===== src/rtl/con_arb_pkg.sv =====
// Shared types, default widths and strobe legality helper for the datamem port-B arbiter.
package con_arb_pkg;

    localparam int NREQ_DEF   = 3;
    localparam int ADDR_W_DEF = 10;
    localparam int DATA_W_DEF = 32;
    localparam int STRB_W     = 4;

    typedef enum logic [1:0] {
        IDLE   = 2'd0,
        ACCESS = 2'd1,
        RESP   = 2'd2
    } arb_state_e;

    // Only full word, aligned half words and single bytes may be written; 0000 is a read.
    function automatic logic strobe_legal(input logic [STRB_W-1:0] we);
        logic ok;
        case (we)
            4'b1111, 4'b0011, 4'b1100,
            4'b0001, 4'b0010, 4'b0100, 4'b1000,
            4'b0000: ok = 1'b1;
            default: ok = 1'b0;
        endcase
        return ok;
    endfunction

endpackage


===== src/rtl/con_rr_pick.sv =====
// Combinational round-robin picker: first unmasked requester after last_grant wins.
module con_rr_pick
    import con_arb_pkg::*;
#(
    parameter int NREQ  = NREQ_DEF,
    parameter int IDX_W = 2
) (
    input  logic [NREQ-1:0]  req,
    input  logic [NREQ-1:0]  mask,
    input  logic [IDX_W-1:0] last_grant,
    output logic [NREQ-1:0]  grant,
    output logic [IDX_W-1:0] grant_idx,
    output logic             any_grant
);

    logic [NREQ-1:0] eligible_s;

    assign eligible_s = req & ~mask;

    // Scan offsets 1..NREQ from last_grant; the first eligible candidate wins.
    always_comb begin
        grant     = '0;
        grant_idx = '0;
        any_grant = 1'b0;
        for (int off = 1; off <= NREQ; off++) begin
            for (int i = 0; i < NREQ; i++) begin
                if (!any_grant && eligible_s[i] &&
                    ((int'(last_grant) + off == i) || (int'(last_grant) + off == i + NREQ))) begin
                    any_grant = 1'b1;
                    grant[i]  = 1'b1;
                    grant_idx = IDX_W'(i);
                end else begin
                    any_grant = any_grant;
                end
            end
        end
    end

endmodule


===== src/rtl/con_port_arbiter.sv =====
// Arbitrates protocol controllers onto datamem port B: IDLE -> ACCESS -> RESP, one transaction per 3 cycles.
module con_port_arbiter
    import con_arb_pkg::*;
#(
    parameter int NREQ   = NREQ_DEF,
    parameter int ADDR_W = ADDR_W_DEF,
    parameter int DATA_W = DATA_W_DEF
) (
    input  logic                     con_clk,
    input  logic                     rst,
    input  logic [NREQ-1:0]          req,
    input  logic [STRB_W*NREQ-1:0]   req_we,
    input  logic [ADDR_W*NREQ-1:0]   req_addr,
    input  logic [DATA_W*NREQ-1:0]   req_wdata,
    output logic [NREQ-1:0]          ack,
    output logic                     err,
    output logic [DATA_W-1:0]        rdata,
    output logic [STRB_W-1:0]        con_write,
    output logic [ADDR_W-1:0]        con_addr,
    output logic [DATA_W-1:0]        con_in,
    input  logic [DATA_W-1:0]        con_out
);

    localparam int IDX_W = (NREQ > 1) ? $clog2(NREQ) : 1;

    arb_state_e         state_r, state_s;
    logic [NREQ-1:0]    grant_s;
    logic [IDX_W-1:0]   grant_idx_s;
    logic               any_grant_s;
    logic [STRB_W-1:0]  sel_we_s;
    logic [ADDR_W-1:0]  sel_addr_s;
    logic [DATA_W-1:0]  sel_wdata_s;
    logic               sel_legal_s;
    logic [NREQ-1:0]    ack_next_s;

    logic [IDX_W-1:0]   last_grant_r;
    logic [IDX_W-1:0]   win_idx_r;
    logic [STRB_W-1:0]  win_we_r;
    logic               win_ill_r;
    logic [NREQ-1:0]    ack_r;
    logic               err_r;
    logic [DATA_W-1:0]  rdata_r;
    logic [STRB_W-1:0]  con_write_r;
    logic [ADDR_W-1:0]  con_addr_r;
    logic [DATA_W-1:0]  con_in_r;

    // A requester whose ack is high this cycle is masked so it cannot be granted twice in a row.
    con_rr_pick #(
        .NREQ  (NREQ),
        .IDX_W (IDX_W)
    ) u_pick (
        .req        (req),
        .mask       (ack_r),
        .last_grant (last_grant_r),
        .grant      (grant_s),
        .grant_idx  (grant_idx_s),
        .any_grant  (any_grant_s)
    );

    // One-hot mux of the winning requester's strobe, address and data.
    always_comb begin
        sel_we_s    = '0;
        sel_addr_s  = '0;
        sel_wdata_s = '0;
        for (int i = 0; i < NREQ; i++) begin
            if (grant_s[i]) begin
                sel_we_s    = sel_we_s    | req_we[STRB_W*i +: STRB_W];
                sel_addr_s  = sel_addr_s  | req_addr[ADDR_W*i +: ADDR_W];
                sel_wdata_s = sel_wdata_s | req_wdata[DATA_W*i +: DATA_W];
            end else begin
                sel_we_s    = sel_we_s;
                sel_addr_s  = sel_addr_s;
                sel_wdata_s = sel_wdata_s;
            end
        end
        sel_legal_s = strobe_legal(sel_we_s);
    end

    // Decode the latched winner index into the ack vector for the RESP cycle.
    always_comb begin
        ack_next_s = '0;
        for (int i = 0; i < NREQ; i++) begin
            if (win_idx_r == IDX_W'(i)) begin
                ack_next_s[i] = 1'b1;
            end else begin
                ack_next_s[i] = 1'b0;
            end
        end
    end

    // Next-state logic.
    always_comb begin
        state_s = state_r;
        case (state_r)
            IDLE: begin
                if (any_grant_s) begin
                    state_s = ACCESS;
                end else begin
                    state_s = IDLE;
                end
            end
            ACCESS:  state_s = RESP;
            RESP:    state_s = IDLE;
            default: state_s = IDLE;
        endcase
    end

    // State register.
    always_ff @(posedge con_clk or posedge rst) begin
        if (rst) begin
            state_r <= IDLE;
        end else begin
            state_r <= state_s;
        end
    end

    // Datapath: con_write is loaded on the grant edge so it is live exactly during ACCESS.
    always_ff @(posedge con_clk or posedge rst) begin
        if (rst) begin
            last_grant_r <= IDX_W'(NREQ - 1);
            win_idx_r    <= '0;
            win_we_r     <= '0;
            win_ill_r    <= 1'b0;
            ack_r        <= '0;
            err_r        <= 1'b0;
            rdata_r      <= '0;
            con_write_r  <= '0;
            con_addr_r   <= '0;
            con_in_r     <= '0;
        end else begin
            ack_r       <= '0;
            err_r       <= 1'b0;
            con_write_r <= '0;
            case (state_r)
                IDLE: begin
                    if (any_grant_s) begin
                        win_idx_r   <= grant_idx_s;
                        win_we_r    <= sel_we_s;
                        win_ill_r   <= ~sel_legal_s;
                        con_addr_r  <= sel_addr_s;
                        con_in_r    <= sel_wdata_s;
                        con_write_r <= sel_legal_s ? sel_we_s : 4'b0000;
                    end else begin
                        win_idx_r <= win_idx_r;
                    end
                end
                ACCESS: begin
                    win_idx_r <= win_idx_r;
                end
                RESP: begin
                    ack_r        <= ack_next_s;
                    err_r        <= win_ill_r;
                    last_grant_r <= win_idx_r;
                    if (!win_ill_r && (win_we_r == 4'b0000)) begin
                        rdata_r <= con_out;
                    end else begin
                        rdata_r <= rdata_r;
                    end
                end
                default: begin
                    win_idx_r <= win_idx_r;
                end
            endcase
        end
    end

    assign ack       = ack_r;
    assign err       = err_r;
    assign rdata     = rdata_r;
    assign con_write = con_write_r;
    assign con_addr  = con_addr_r;
    assign con_in    = con_in_r;

endmodule


===== config.mk =====
export PLATFORM = ihp-sg13g2
export DESIGN_NAME = con_port_arbiter
export DESIGN_NICKNAME = d
export VERILOG_FILES = /design/src/rtl/con_arb_pkg.sv /design/src/rtl/con_rr_pick.sv /design/src/rtl/con_port_arbiter.sv
export SDC_FILE = /design/constraint.sdc
export NUM_CORES = 1
export LEC_CHECK = 0
export BUFFER_PORTS_ARGS = -buffer_cell sg13g2_buf_2
export CELL_PAD_IN_SITES_DETAIL_PLACEMENT = 0
export CELL_PAD_IN_SITES_GLOBAL_PLACEMENT = 1
export CORE_AREA = 20 20 164 167
export CTS_CLUSTER_SIZE = 7
export DETAILED_ROUTE_END_ITERATION = 12
export DIE_AREA = 0 0 184 187
export PLACE_DENSITY_LB_ADDON = 0.1
export SLEW_MARGIN = 5
export SYNTH_ARGS = -nofsm -noshare
export SYNTH_HDL_FRONTEND = slang
export SYNTH_SLANG_ARGS = --single-unit

===== constraint.sdc =====
create_clock -name con_clk -period 3.9 [get_ports con_clk]
set_clock_uncertainty 0.05 [all_clocks]
set_input_delay 0.39 -clock con_clk [delete_from_list [all_inputs] [get_ports con_clk]]
set_output_delay 0.39 -clock con_clk [all_outputs]
set_load 0.005 [all_outputs]

### Word level (Yosys, flattened, before mapping)

Memories as Yosys holds them, arrays and structs flattened.
Cells that the tools add are included.

* register bits: 93
* ROM bits: 16
* bits of input ports: 175
* output and inout port bits: 82
* logic and storage cells: 131
* memories kept: 1

* $add $sub $neg: 3
* eq/ne operators: 19
* muxes and demuxes: 44
* bitwise logic cells: 9
* reductions and logical operators: 44

Memory list
* (no name shown): words 16, bits a word 1, rd ports 1, clocked after memory_dff 0, write ports 0, line con_arb_pkg.sv:18 `case (we)`

Operators by type and width (number)
* == test 32 x 3 -> 1 bit (second input constant): 6
* == test 32 x 4 -> 1 bit (second input constant): 6
* == test 32 x 2 -> 1 bit (second input constant): 3
* zero test 32 bit: 3
* 2-to-1 mux 32 bit: 3
* OR 32 bit: 2
* 2-to-1 mux 10 bit: 3
* 2-to-1 mux 4 bit: 6
* 2-to-1 mux 1 bit: 23
* OR 10 bit: 2
* logical AND 1 bit: 18
* 2-to-1 mux 2 bit: 7
* zero test 1 bit: 9
* logical OR 1 bit: 9
* OR 4 bit: 2
* adder 2 x 2 -> 3 bit (second input constant): 2
* == test 2 x 1 -> 1 bit (second input constant): 2
* == test 2 bit (second input constant): 2
* zero test 2 bit: 2
* zero test 4 bit: 1
* one-hot mux 2 bit (2 select lines): 1
* AND reduction 2 bit: 2
* adder 2 x 1 -> 3 bit (second input constant): 1
* AND 3 bit: 1
* 3 further kinds: 3

### Logic depth before layout (Yosys ltp)

Gate-level depths: netlist (run 1).
An unclocked memory read counts as a cell.

* word-level depth: 42
* gate-level depth with buffers: 9
* depth with buffers taken out: 7

### Hierarchy

Synthesis (run 1) repeated with hierarchy kept, for this count alone.

* cell total of the unflattened synthesis: 396
* area total of the unflattened synthesis: 7761.9 um2

Modules (own cells, without submodules)
* con_port_arbiter: times used 1, cells an instance 379, area an instance 7589.5 um2, seq. area each 4556.0 um2
* con_rr_pick: times used 1, cells an instance 17, area an instance 172.4 um2, seq. area each 0.0 um2

### Worst setup path after synthesis (run 1)

No wires, ideal clock.

* path type: input to register
* from: input port req[2]
* to: register win_ill_r
* library setup time: 0.130 ns
* data arrival time: 1.289 ns
* data required time: 3.720 ns
* slack: 2.431 ns
* cell stages on the path: 8
* buffers on the path: 1
* cells stage by stage: nor2b_2 -> a22oi_1 -> and2_1 -> buf_4 -> a221oi_1 -> or4_1 -> nand4_1 -> o21ai_1

* word-level cells in the longest chain between the ends: 31
* elaborated cells between the ends (all ways): 43
* those cells by class: mux: 17; bitwise: 4; reduce/logical: 21; memory: 1

RTL lines
* from (decl): line con_port_arbiter.sv:11 `input logic [NREQ-1:0] req,`
* AND 3 bit (*): line con_rr_pick.sv:18 `assign eligible_s = req & ~mask;`
* logical AND 1 bit (2 in a row): line con_rr_pick.sv:27 `if (!any_grant && eligible_s[i] &&`
* 2-to-1 mux 1 bit: line con_rr_pick.sv:27
* zero test 1 bit: line con_rr_pick.sv:27
* logical AND 1 bit (2 in a row): line con_rr_pick.sv:27
* 2-to-1 mux 1 bit: line con_rr_pick.sv:27
* zero test 1 bit: line con_rr_pick.sv:27
* logical AND 1 bit (2 in a row): line con_rr_pick.sv:27
* [... 10 more ...]
* logical AND 1 bit (2 in a row): line con_rr_pick.sv:27
* 2-to-1 mux 1 bit: line con_rr_pick.sv:27
* zero test 1 bit: line con_rr_pick.sv:27
* logical AND 1 bit (2 in a row): line con_rr_pick.sv:27
* 2-to-1 mux 1 bit: line con_rr_pick.sv:27
* 2-to-1 mux 4 bit: line con_port_arbiter.sv:66 `if (grant_s[i]) begin`
* memory (16 x 1 bit)
* NOT 1 bit: line con_port_arbiter.sv:139 `win_ill_r <= ~sel_legal_s;`
* to (signal assigned): line con_port_arbiter.sv:139
* to (decl): line con_port_arbiter.sv:39 `logic win_ill_r;`

Every way passes the cells marked *; elsewhere a longest branch is shown, timed or not.
A chain may end at the register's enable or synchronous reset.

### Worst setup path in the final report (run 1)

* from: register last_grant_r[1]
* to: register con_addr_r[0] (netlist: con_addr[0])

* word-level cells in the longest chain between the ends: 38
* elaborated cells between the ends (all ways): 78
* those cells by class: add/sub: 3; eq/ne: 15; mux: 20; bitwise: 2; reduce/logical: 38

RTL lines
* from (decl): line con_port_arbiter.sv:36 `logic [IDX_W-1:0] last_grant_r;`
* from (signal assigned): line con_port_arbiter.sv:120 `last_grant_r <= IDX_W'(NREQ - 1);`
* from (signal assigned): line con_port_arbiter.sv:153 `last_grant_r <= win_idx_r;`
* adder 2 x 1 -> 3 bit: line con_rr_pick.sv:28 `((int'(last_grant) + off == i) || (int'(last_grant) + off == i + NREQ))) begin`
* == test 32 x 3 -> 1 bit / zero test 32 bit (equally long branches): line con_rr_pick.sv:28
* logical OR 1 bit: line con_rr_pick.sv:28
* logical AND 1 bit: line con_rr_pick.sv:27
* 2-to-1 mux 1 bit: line con_rr_pick.sv:27
* zero test 1 bit: line con_rr_pick.sv:27
* logical AND 1 bit (2 in a row): line con_rr_pick.sv:27
* 2-to-1 mux 1 bit: line con_rr_pick.sv:27
* [... 19 more ...]
* 2-to-1 mux 1 bit: line con_rr_pick.sv:27
* zero test 1 bit: line con_rr_pick.sv:27
* logical AND 1 bit (2 in a row): line con_rr_pick.sv:27
* 2-to-1 mux 1 bit: line con_rr_pick.sv:27
* zero test 1 bit: line con_rr_pick.sv:27
* logical AND 1 bit (2 in a row): line con_rr_pick.sv:27
* 2-to-1 mux 1 bit: line con_rr_pick.sv:27
* 2-to-1 mux 10 bit / AND reduction 2 bit (equally long branches)
* to (signal assigned): line con_port_arbiter.sv:140 `con_addr_r <= sel_addr_s;`
* to (decl): line con_port_arbiter.sv:44 `logic [ADDR_W-1:0] con_addr_r;`

Several ways; a longest one is shown, not always the timed one.

==> out/results.txt, run 1 <==
The flow ran to the end, but the final reports show violations. No sink is reached through more buffers than the 2 on the longest clock path. The worst setup path is captured at a flip-flop. From synthesis to final layout, the design area changed by 42.3%. The initial DRC count was 171. Most frequent cell on the critical path: buf_1. The tools report the sum of negative setup slack as 0 ns. STA classifies the critical path startpoint as a flip-flop.

In the routed layout, each cell is associated on average with a via count of 5.65. The setup path with the least slack is of type flip-flop to flip-flop. The part of the cycle the worst path needs is 0.470, and the top-level I/O count is 257. Before antenna repair, the detailed router went through 4 iterations.

VDD sags by at most 12.8 mV. The number of synthesized register bits is 93. For the pin with the worst max-slew slack, the measured transition is 0.626 ns. Cell accounting for the most synthesized area: dfrbpq_1.

The total overflow left after global routing is 0. For this design the static power due to leakage is 678 nW. Clock-pin slew was measured on the worst setup and hold paths at 0.03 ns.

The achievable frequency is 545 MHz. The total CTS buffers was 17; the post-cts resize count was 0. The maximum level of the CTS H-tree was 4.

Dividing the detail-routed wire length by the instance count gives 31.7 µm. The effective utilization at floorplan came out at 0.375. Number of tap instances: 0. The number of cells produced by synthesis is 394, and the register-to-register path setup slack is 2.07 ns. The checks that failed: max-fanout violations. In this run the worst path has a maximum fanout of 8.

The total routed wirelength was 22.1 mm. Fraction of final layout cells with drive strength greater than 1: 0.397. Setup repair after global routing left no endpoint under its margin.

From left edge to right edge, the die measures 184 µm. The run gives 0 as the post-CTS setup buffer count. The via count of the first global-routing pass was 4,323. When the netlist entered floorplanning its net count stood at 569. TritonCTS built the clock tree. Count of unresolved DRC violations after routing: 0. The CTS root buffer was buf_8. The port buffer count is 256. The floorplan row count is 38.

In the final design database the tool counted 871 nets. The path class of the tightest hold or removal check is flip-flop to flip-flop. In this design, the largest share of critical-path delay is due to buffers and inverters.

The number of max-capacitance violations reported came out at 0. The clock drives 93 sinks. The global-route wire length before repair is 32.1 mm, and the weighted congestion reported at the end of routability-driven placement is 0.596. The die footprint is 34,400 µm², and the total of warnings raised by yosys is 1.

The post-synthesis sequential area ratio is 0.589, and the utilization after layout is 0.534. The worst stage delay on the critical path came out at 0.25 ns. The routed via count was 3,940. The tools report the HPWL after detailed placement as 18.9 mm. Power spread over the standard cell area amounts to 370 nW/µm². The run gives 0.750 as the normalized max-slew margin. The summed instance area of the synthesized netlist is 7730 µm². The clock period could shrink to 1.83 ns.

The critical path data arrival time was 1.96 ns; the number of inserted filler cells in the final layout was 1,169. The global router's overall resource usage was 0.0857. In the post-synthesis netlist, the cell with the most instances is dfrbpq_1. Walking the worst path, the cells encountered are nand2b_1 -> and2_1 -> and2_1 -> buf_1 -> buf_1 -> buf_1 -> buf_1 -> a22oi_1 -> a21oi_1 -> a21o_1.

The run gives 0 as the final-report hold violation count. After synthesis, the cell types taking the most area are dfrbpq_1 59%, mux2_1 8.0%, a21o_1 7.1%. The data required time of the critical path was 4.02 ns.

The count of final max-slew check failures was 0. The number of antenna violations at the first check in global routing is 0. The insertion delay to the later sink of the worst-skew pair was 0.29 ns. The tools report the core region area as 20,600 µm². The commonest cells after synthesis are 93 x dfrbpq_1, 47 x a21oi_1, 45 x nand2_1. The logs give 17 for the maximum number of pins on one net before global-route repair and 0 for the hold buffer count at cts. For the number of instances in the placed design, the log shows 677. The count of final setup violators was 0; the die boundary height was 187 µm.

The buffers plus inverters on the worst setup path was 4; the post-synthesis average cell area was 19.6 µm². After the flow finishes, the layout carries non-filler instances totaling 697. 0 antenna diodes ended up in the layout. The area share of the largest cell type after synthesis is 0.589. In this run the cell area measured after placement is 10,200 µm².

The tools report the number of unique standard cell types used by synthesis as 21. Summing all non-filler instances in the final layout gives an area of 11,000 µm². In this run the remaining antenna-violating nets after routing total 0. In the synthesized netlist the dominant register cell turns out to be dfrbpq_1. For this design, the slowest cell found on the critical path is dfrbpq_1. The max-fanout violation count was 1.
-- path summary, 6_finish.rpt --
kind,start,endpoint,cells after the start
setup / recovery,last_grant_r[1],con_addr[0],10
hold / removal,state_r[1],state_r[1],1
setup reg to reg,last_grant_r[1],con_addr[0],10
hold reg to reg,state_r[1],state_r[1],1
max in group asynchronous,rst,rdata[27],5
min in group asynchronous,rst,rdata[0],3
-- cell type report --
class | instances | area (µm²) | area share
clock inverter | 3 | 16.3 | 0.00148
multi-input combinational | 264 | 2910 | 0.264
timing repair buffer | 311 | 2720 | 0.248
clock buffer | 17 | 749 | 0.0681
inverter | 9 | 49.0 | 0.00445
sequential | 93 | 4560 | 0.414
-- where the power goes --
group	total (mW)	switching (mW)	internal, mW
Combinational	1.16	0.566	0.592
Sequential	2.01	0.133	1.88
Clock	0.899	0.283	0.615
Total	4.07	0.982	3.09
-- state kept, by name (all words and copies together), names as in the netlist --
| signal | cells |
|---|---|
| win_we_r | 4 |
| win_ill_r | 1 |
| con_addr | 10 |
| rdata | 32 |
| last_grant_r | 2 |
| con_write | 4 |
| ack | 3 |
| win_idx_r | 2 |
| state_r | 2 |
| con_in | 32 |
| err | 1 |
-- logic make-up after synthesis --
group           after synthesis  synth area share
compound gates              146             0.205
flops                        93             0.589
simple gates                 84            0.0911
buf+inv                      37            0.0347
mux                          34            0.0798
-- layout by cell type, fill, tap and decap left out --
cell type,n
inv_1,12
a22oi_1,43
mux2_1,34
nand2b_1,12
and3_1,4
a221oi_1,5
a21o_1,43
o21ai_1,8
nor3_1,4
buf_1,54
buf_8,1
nand4_1,2
buf_16,16
nand2_1,45
nor2b_1,2
a21oi_1,47
nor2b_2,3
buf_2,257
or4_1,1
and2_1,5
dfrbpq_1,93
nor2_1,6
-- stage by stage --
| step | power (mW) | worst slack (ns) | hold slack [ns] |
|---|---|---|---|
| after detailed placement | 3.21 | 1.82 | 0.206 |
| after CTS | 4.12 | 2.04 | 0.214 |
| after global placement | 3.18 | 1.85 | 0.200 |
| after global routing | 4.30 | 1.89 | 0.209 |
| final | 4.07 | 2.07 | 0.213 |
| after floorplan | 2.64 | 1.65 | 0.190 |
-- routing by layer --
metal / wire length, µm / part of all wire / vias to the layer above / global-route usage
Metal2: 11700 / 0.53 / 1796 / 0.219
Metal3: 9890 / 0.45 / 44 / 0.134
Metal5: 0 / 0 / - / 0
Metal1: - / - / 2100 / -
Metal4: 486 / 0.022 / 0 / 0
Note: power is estimated with default switching activity, not from simulation.
==> inputs of run 2 (changes only) <==
--- a/config.mk
+++ b/config.mk
@@ -5,13 +5,14 @@
 export SDC_FILE = /design/constraint.sdc
 export NUM_CORES = 1
 export LEC_CHECK = 0
+export ABC_AREA = 1
 export BUFFER_PORTS_ARGS = -buffer_cell sg13g2_buf_2
 export CELL_PAD_IN_SITES_DETAIL_PLACEMENT = 0
 export CELL_PAD_IN_SITES_GLOBAL_PLACEMENT = 1
-export CORE_AREA = 20 20 164 167
+export CORE_AREA = 20 20 170 173
 export CTS_CLUSTER_SIZE = 7
 export DETAILED_ROUTE_END_ITERATION = 12
-export DIE_AREA = 0 0 184 187
+export DIE_AREA = 0 0 190 193
 export PLACE_DENSITY_LB_ADDON = 0.1
 export SLEW_MARGIN = 5
 export SYNTH_ARGS = -nofsm -noshare
==> constraint.sdc (replaced) <==
create_clock -name con_clk -period 1.7 [get_ports con_clk]
set_clock_uncertainty 0.05 [all_clocks]
set_input_delay 0.17 -clock con_clk [delete_from_list [all_inputs] [get_ports con_clk]]
set_output_delay 0.17 -clock con_clk [all_outputs]
set_load 0.005 [all_outputs]
==> out/results.txt, run 2 <==
The flow ran to the end, but the final reports show violations. The checks that failed: max-fanout violations. The count of final setup violators came out at 0. The maximum level of the CTS H-tree was 4.

The worst setup path startpoint is last_grant_r[0]. The total of warnings raised by yosys is 1. The tools report the startpoint of the tightest hold check path as req_wdata[75]. Setup repair after global routing could not meet its margin everywhere. The buffers plus inverters on the worst setup path is 1, and the total power divided by cell area is 858 nW/µm².

By area, the combinational part of the netlist is dominated by compound AO/OA/AOI/OAI gates. The tools report the summed instance area of the synthesized netlist as 7700 µm². By startpoint and endpoint, the worst setup path is classified as flip-flop to flip-flop. The floorplan step defined a core boundary enclosing 22,100 µm². Subtracting the final worst setup slack from the clock period gives 1.58 ns. TritonCTS built the clock tree. The tools report the register-to-register path setup slack as 0.12 ns. The total overflow left after global routing is 0. The fraction of final layout cells with drive strength greater than 1 works out to 0.417.

Dividing the synthesized area by the synthesized cell count gives 19.0 µm². The detailed-routed wire length on Metal3 is 12.1 mm, and the number of max-capacitance violations reported is 0. The floorplan step set the die width to 190 µm. The run gives 2 as the maximum buffer depth of the clock tree. Compared with the post-synthesis result, the final layout area differs by 50.4%.

Buffers placed on the I/O ports in this run total 256. The number of unique standard cell types used by synthesis came out at 26. The run gives 0 as the count of nets left with antenna violations after detail routing. The number of antenna violations at the first check in global routing was 0; the die boundary height was 193 µm.

Summed over all cells, the static leakage comes to 749 nW. The run gives 0 as the final-report hold violation count. The die footprint was 36,700 µm²; the count of final max-slew check failures was 0. The type of the tightest min-delay check is input port to flip-flop.

In this run the critical register-to-register path is launched from last_grant_r[0]. The area share of the largest cell type after synthesis works out to 0.592. The multiplexer share of the synthesized area is 0.0777, and the insertion delay to the later sink of the worst-skew pair is 0.30 ns.

Clock-pin slew was measured on the worst setup and hold paths at 0.03 ns. The signal on the critical path passes through nor2_2 -> nand2_1 -> nand2_2 -> nor3_2 -> nand3_1 -> nand2_2 -> buf_1 -> a21oi_1 -> nand2_2 -> nand3_1 -> nand2_1 -> nand2_2 -> nand2_1 -> nand2_2 -> nor2b_2. Normalized max-slew margin: 0.869. By count the netlist is led by 93 x dfrbpq_1, 57 x a22oi_1, 33 x inv_1, 33 x mux2_1. The worst stage delay on the critical path was 0.23 ns; the global router's overall resource usage was 0.0847. The biggest area contributor in the post-synthesis netlist is dfrbpq_1. The compound-cell area share of the yosys netlist is 0.171, and the weighted congestion reported at the end of routability-driven placement is 0.638. The average vias per placed instance is 5.56. The flow inserted 0 tap cells. For the critical path data arrival time, the log shows 1.70 ns. When the netlist entered floorplanning its net count stood at 580.

Of all nets on the critical path, the largest fanout is 6. Entering global routing, the biggest net connects 17 pins. STA classifies the critical path endpoint as a flip-flop. The tools report the clock sink total as 93. Sorting the synthesized cells by area gives the leading types as dfrbpq_1 59%, a22oi_1 8.0%, mux2_1 7.8%. The library cells used most frequently in the layout, excluding fill and tap cells, are 271 x buf_2, 92 x dfrbpq_1, 57 x a22oi_1.

On the critical path, the stage with the largest delay is an instance of dfrbpq_1. For the number of cells produced by synthesis, the log shows 405. For this run, the post-layout net count is 925. The post-synthesis sequential area ratio is 0.592. The startpoint type of the worst setup path was a flip-flop.

In the detailed route, the total length drawn on Metal4 is 441 µm. The achievable frequency was 633 MHz; the final critical-path setup slack was 0.120 ns. For this run, the leading register cell type out of synthesis is dfrbpq_1.

The effective utilization at floorplan is 0.349. Dividing the detail-routed wire length by the instance count gives 32.0 µm. The tools report the wire length the detailed router placed on Metal2 as 11.4 mm. Detailed placement finished with a half-perimeter wire length of 20.2 mm. At the worst endpoint, the required time is 1.82 ns.

The repair_antennas step left the layout with diodes totalling 0. At the pin with the least slew margin, the transition time is 0.330 ns. The part of the cycle the worst path needs is 0.929, and the sum of negative setup slack is 0 ns. The iteration count of the initial detailed-routing pass was 4; the worst IR drop on VDD was 10.3 mV. For the total CTS buffers, the log shows 17. The first routing iteration left 237 violations. The run gives 24.0 mm as the total routed wirelength. The fraction of the mapped netlist area in simple logic gates is 0.105, and the top-level I/O count is 257. In this run, synthesis produced a sequential element count of 93. The global-route wire length before repair is 33.7 mm.

The most frequent cell after synthesis was dfrbpq_1. The via count of the first global-routing pass was 4,497. The most frequent cell on the critical path was nand2_2. The synthesized-area fraction occupied by xor and xnor cells came out at 0.

The run gives 4,179 as the routed via count. The max-fanout violation count is 1. The count of unresolved DRC violations after routing is 0, and the floorplan row count is 39.

Leaving out fill and tap cells, the most frequent cell in the layout is buf_2. The cell sitting at the root of the clock tree is a buf_8. Among cell families on the critical path, the largest total delay comes from simple AND/OR/NAND/NOR gates. OpenSTA, run right after detailed placement, puts the worst setup slack at 0.0944 ns.
==> run 2: metrics by stage <==
step	hold WS, ns	power, mW	util	instances	area (µm²)
after floorplan	0.194	6.33	-	405	7710
after detailed placement	0.212	7.83	0.466	700	10300
after global placement	0.205	7.77	0.466	700	10300
final	0.0174	9.94	0.525	751	11600
after CTS	0.000188	9.93	0.508	729	11200
after global routing	0.00230	10.5	0.525	751	11600
==> run 2: worst paths after layout <==
kind | end | cells past startpoint
min reg2reg | state_r[1] | 1
min | con_in[11] | 3
min in group asynchronous | con_in[17] | 2
max | con_write[1] | 15
max reg2reg | con_write[1] | 15
max in group asynchronous | con_in[19] | 4
==> run 2: what timing repair did <==
item,in CTS,in global routing
hold buffers,9,20
gates resized for setup,0,14
endpoints found under the hold margin,9,20
setup endpoints to repair,0,30
setup buffers,0,2
==> run 2: layout make-up <==
type	instances	area (µm²)
fill	1240	10500
clock buffer	17	749
clock inverter	3	16.3
multi-input combinational	250	2740
sequential	93	4560
inverter	35	196
timing repair buffer	353	3330
==> run 2: report_power, final <==
group	switching, mW	total (mW)	internal (mW)
logic	1.62	3.12	1.50
clock network	0.651	2.06	1.41
registers	0.339	4.75	4.41
total	2.61	9.94	7.33
==> run 2: kinds of logic (layout without fill, tap and decap cells) <==
family,Yosys count,after routing
AO/OA/AOI/OAI,125,125
buffers and inverters,62,408
flip-flops,93,93
multiplexers,33,33
AND/OR/NAND/NOR,92,92
==> run 2: routing by layer <==
layer,GRT usage,vias to the layer above,share of wire
Metal5,0,-,0
Metal4,0.00112,0,0.018
Metal3,0.150,75,0.51
Metal2,0.192,1894,0.48
Metal1,-,2210,-
==> run 2: worst min-delay path, stage by stage <==
cell	delay, ns
buf_2	0.06
nand2_1	0.04
a22oi_1	0.05
==> inputs of run 3 (changes only) <==
--- a/config.mk
+++ b/config.mk
@@ -14,6 +14,7 @@
 export DETAILED_ROUTE_END_ITERATION = 12
 export DIE_AREA = 0 0 190 193
 export PLACE_DENSITY_LB_ADDON = 0.1
+export SETUP_SLACK_MARGIN = 0.3
 export SLEW_MARGIN = 5
 export SYNTH_ARGS = -nofsm -noshare
 export SYNTH_HDL_FRONTEND = slang
==> out/results.txt, run 3 (synthesis results as in run 2) <==
At the end of the flow, the number of nets in the layout was 947. The floorplan step defined a die boundary enclosing 36,700 µm². The max-fanout violation count is 1, and the via count of the first global-routing pass is 4,541.

Buffers placed on the I/O ports in this run total 256. In this run the power density over the cells is 867 nW/µm². In the routed design, unresolved DRC markers number 0.

From left edge to right edge, the die measures 190 µm. Clock tree synthesis inserted a total of 17 buffers. In this run the cell area measured after placement is 10,300 µm².

The highest layer touched by signal routing is Metal4. For the weighted congestion reported at the end of routability-driven placement, the log shows 0.638. Type of the setup path with the least slack: flip-flop to flip-flop.

The achievable frequency is 658 MHz, and the utilization after layout is 0.552. The count of nets left with antenna violations after detail routing came out at 0. The iteration count of the initial detailed-routing pass came out at 4.

In the layout the commonest cells are 275 x buf_2, 90 x dfrbpq_1, 57 x a22oi_1. The post-route standard cell area excluding fillers came out at 12,200 µm². Data on the critical path arrives at its endpoint at 1.64 ns. For the normalized max-slew margin, the log shows 0.908. Leaving out fill and tap cells, the most frequent cell in the layout is buf_2. IR analysis of the VDD net gives a maximum drop of 11.8 mV. The checks that failed: max-fanout violations. Total congestion overflow: 0. 257 I/O pins were placed. For this design the static power due to leakage is 724 nW. The Metal4 wire length was 396 µm; the HPWL after detailed placement was 20.2 mm. For the wire length the detailed router placed on Metal2, the log shows 11.7 mm. The flow ran to the end, but the final reports show violations. The worst hold path terminates at con_in[11]. CTS root buffer: buf_8. Number of cells traversed by the worst register-to-register path: 14. In the detailed route, the total length drawn on Metal3 is 12.3 mm.

The worst flop-to-flop path startpoint was ack[2]. Detail-routed net length per standard cell: 31.6 µm. Max-cap violations in this run came to 0.

The die boundary height is 193 µm, and the core region area is 22,100 µm². The worst hold path passes through 3 cells. Hold is met by 0.00843 ns. The actual transition at the worst max-transition pin is 0.230 ns, and the clock-pin slew of the registers on the worst-case setup and hold paths is 0.03 ns. The data required time of the critical path is 1.82 ns, and the sum of negative setup slack is 0 ns. Across all register-to-register paths, the minimum setup slack is 0.18 ns. The logs give 4 for the maximum level of the CTS H-tree and 1,211 for the number of inserted filler cells in the final layout. The clock sink total came out at 93.

Final-report hold violation count: 0. The completed layout was analyzed and its total power is 10.6 mW. The worst setup path is captured at a flip-flop. The detailed router finished its first iteration with 254 violations. The tools report the startpoint type of the worst setup path as a flip-flop. The routed design has 24.5 mm of wire. Summing over every cut layer, the via total after detailed routing is 4,263.

The logs give 0.0856 for the global router's overall resource usage and 0 for the count of final setup violators. For the effective utilization at floorplan, the log shows 0.349. In this run the critical register-to-register path is captured at con_write[1].

In the routed layout, each cell is associated on average with a via count of 5.51. The maximum number of pins on one net before global-route repair was 17; the maximum fanout along the worst path was 6. The count of final max-slew check failures was 0; the part of the cycle the worst path needs was 0.895.

The global-route wire length before repair was 34.1 mm. The layout overhead on the synthesized area is 58.3%. The type of the tightest min-delay check is input port to flip-flop.

In this run the deepest clock path goes through 2 buffers. For the number of antenna violations at the first check in global routing, the log shows 0. The floorplan row count is 39, and the shortest clock period the worst path allows after layout is 1.52 ns.

Tap insertion was completed with 0 tapcells. The fraction of final layout cells with drive strength greater than 1 was 0.471. The startpoint identified for the worst hold timing path is req_wdata[75]. 0 antenna diodes ended up in the layout. The later pin in the worst-skew pair is clocked with a latency of 0.30 ns. TritonCTS built the clock tree. Setup repair after global routing could not meet its margin everywhere.
## run 3: critical path: stages, from the launching register on
cell and delay, ns:
dfrbpq_1 0.19, nor2_2 0.11, inv_1 0.09, nor2_1 0.09, inv_1 0.07, nand3_1 0.07, nand2_2 0.13, a21oi_2 0.11
nand2_2 0.08, or2_1 0.13, nand2_1 0.04, nand2_1 0.07, nand2_2 0.05, nand2_2 0.07, nor2b_2 0.06
## run 3: layout make-up
| class | instances | area [µm²] | area share |
|---|---|---|---|
| inverter | 35 | 200 | 0.0164 |
| multi-input combinational | 250 | 2830 | 0.232 |
| sequential | 93 | 4560 | 0.374 |
| clock inverter | 3 | 16.3 | 0.00134 |
| timing repair buffer | 375 | 3840 | 0.315 |
| clock buffer | 17 | 749 | 0.0614 |
## run 3: routing by layer
metal   track usage  vias up
Metal5            0        -
Metal4     0.000993        0
Metal3        0.151       75
Metal2        0.196     1933
Metal1            -     2255
## run 3: timing repair
item	4_1_cts	5_1_grt
endpoints found under the setup margin	48	68
setup buffers	11	13
pin swaps	11	26
gates resized for setup	38	57
hold buffers	9	20
hold endpoints to repair	9	20
## run 3: power breakdown
group | switching, mW | internal [mW]
Clock | 0.653 | 1.41
Combinational | 1.76 | 1.99
Sequential | 0.338 | 4.42
Total | 2.76 | 7.82
## run 3: how the worst max path moves through the flow
stage | from | endpoint | slack, ns | cells after the start
final | ack[2] | con_write[1] | 0.18 | 14
after global routing | last_grant_r[1] | con_in[4] | 0.05 | 14
after CTS | last_grant_r[1] | con_write[1] | 0.23 | 15
after detailed placement | req[1] | con_write[0] | 0.09 | 15
after global placement | req[2] | con_write[2] | 0.12 | 16
after floorplan | last_grant_r[0] | con_write[0] | 0.37 | 15
## run 3: through the flow
| step | std cells | setup slack, ns |
|---|---|---|
| 2_1_floorplan | 405 | 0.370 |
| 3_3_place_gp | 700 | 0.120 |
| 3_5_place_dp | 700 | 0.0944 |
| 4_1_cts | 740 | 0.227 |
| 5_1_grt | 773 | 0.0480 |
| 6_report | 773 | 0.179 |
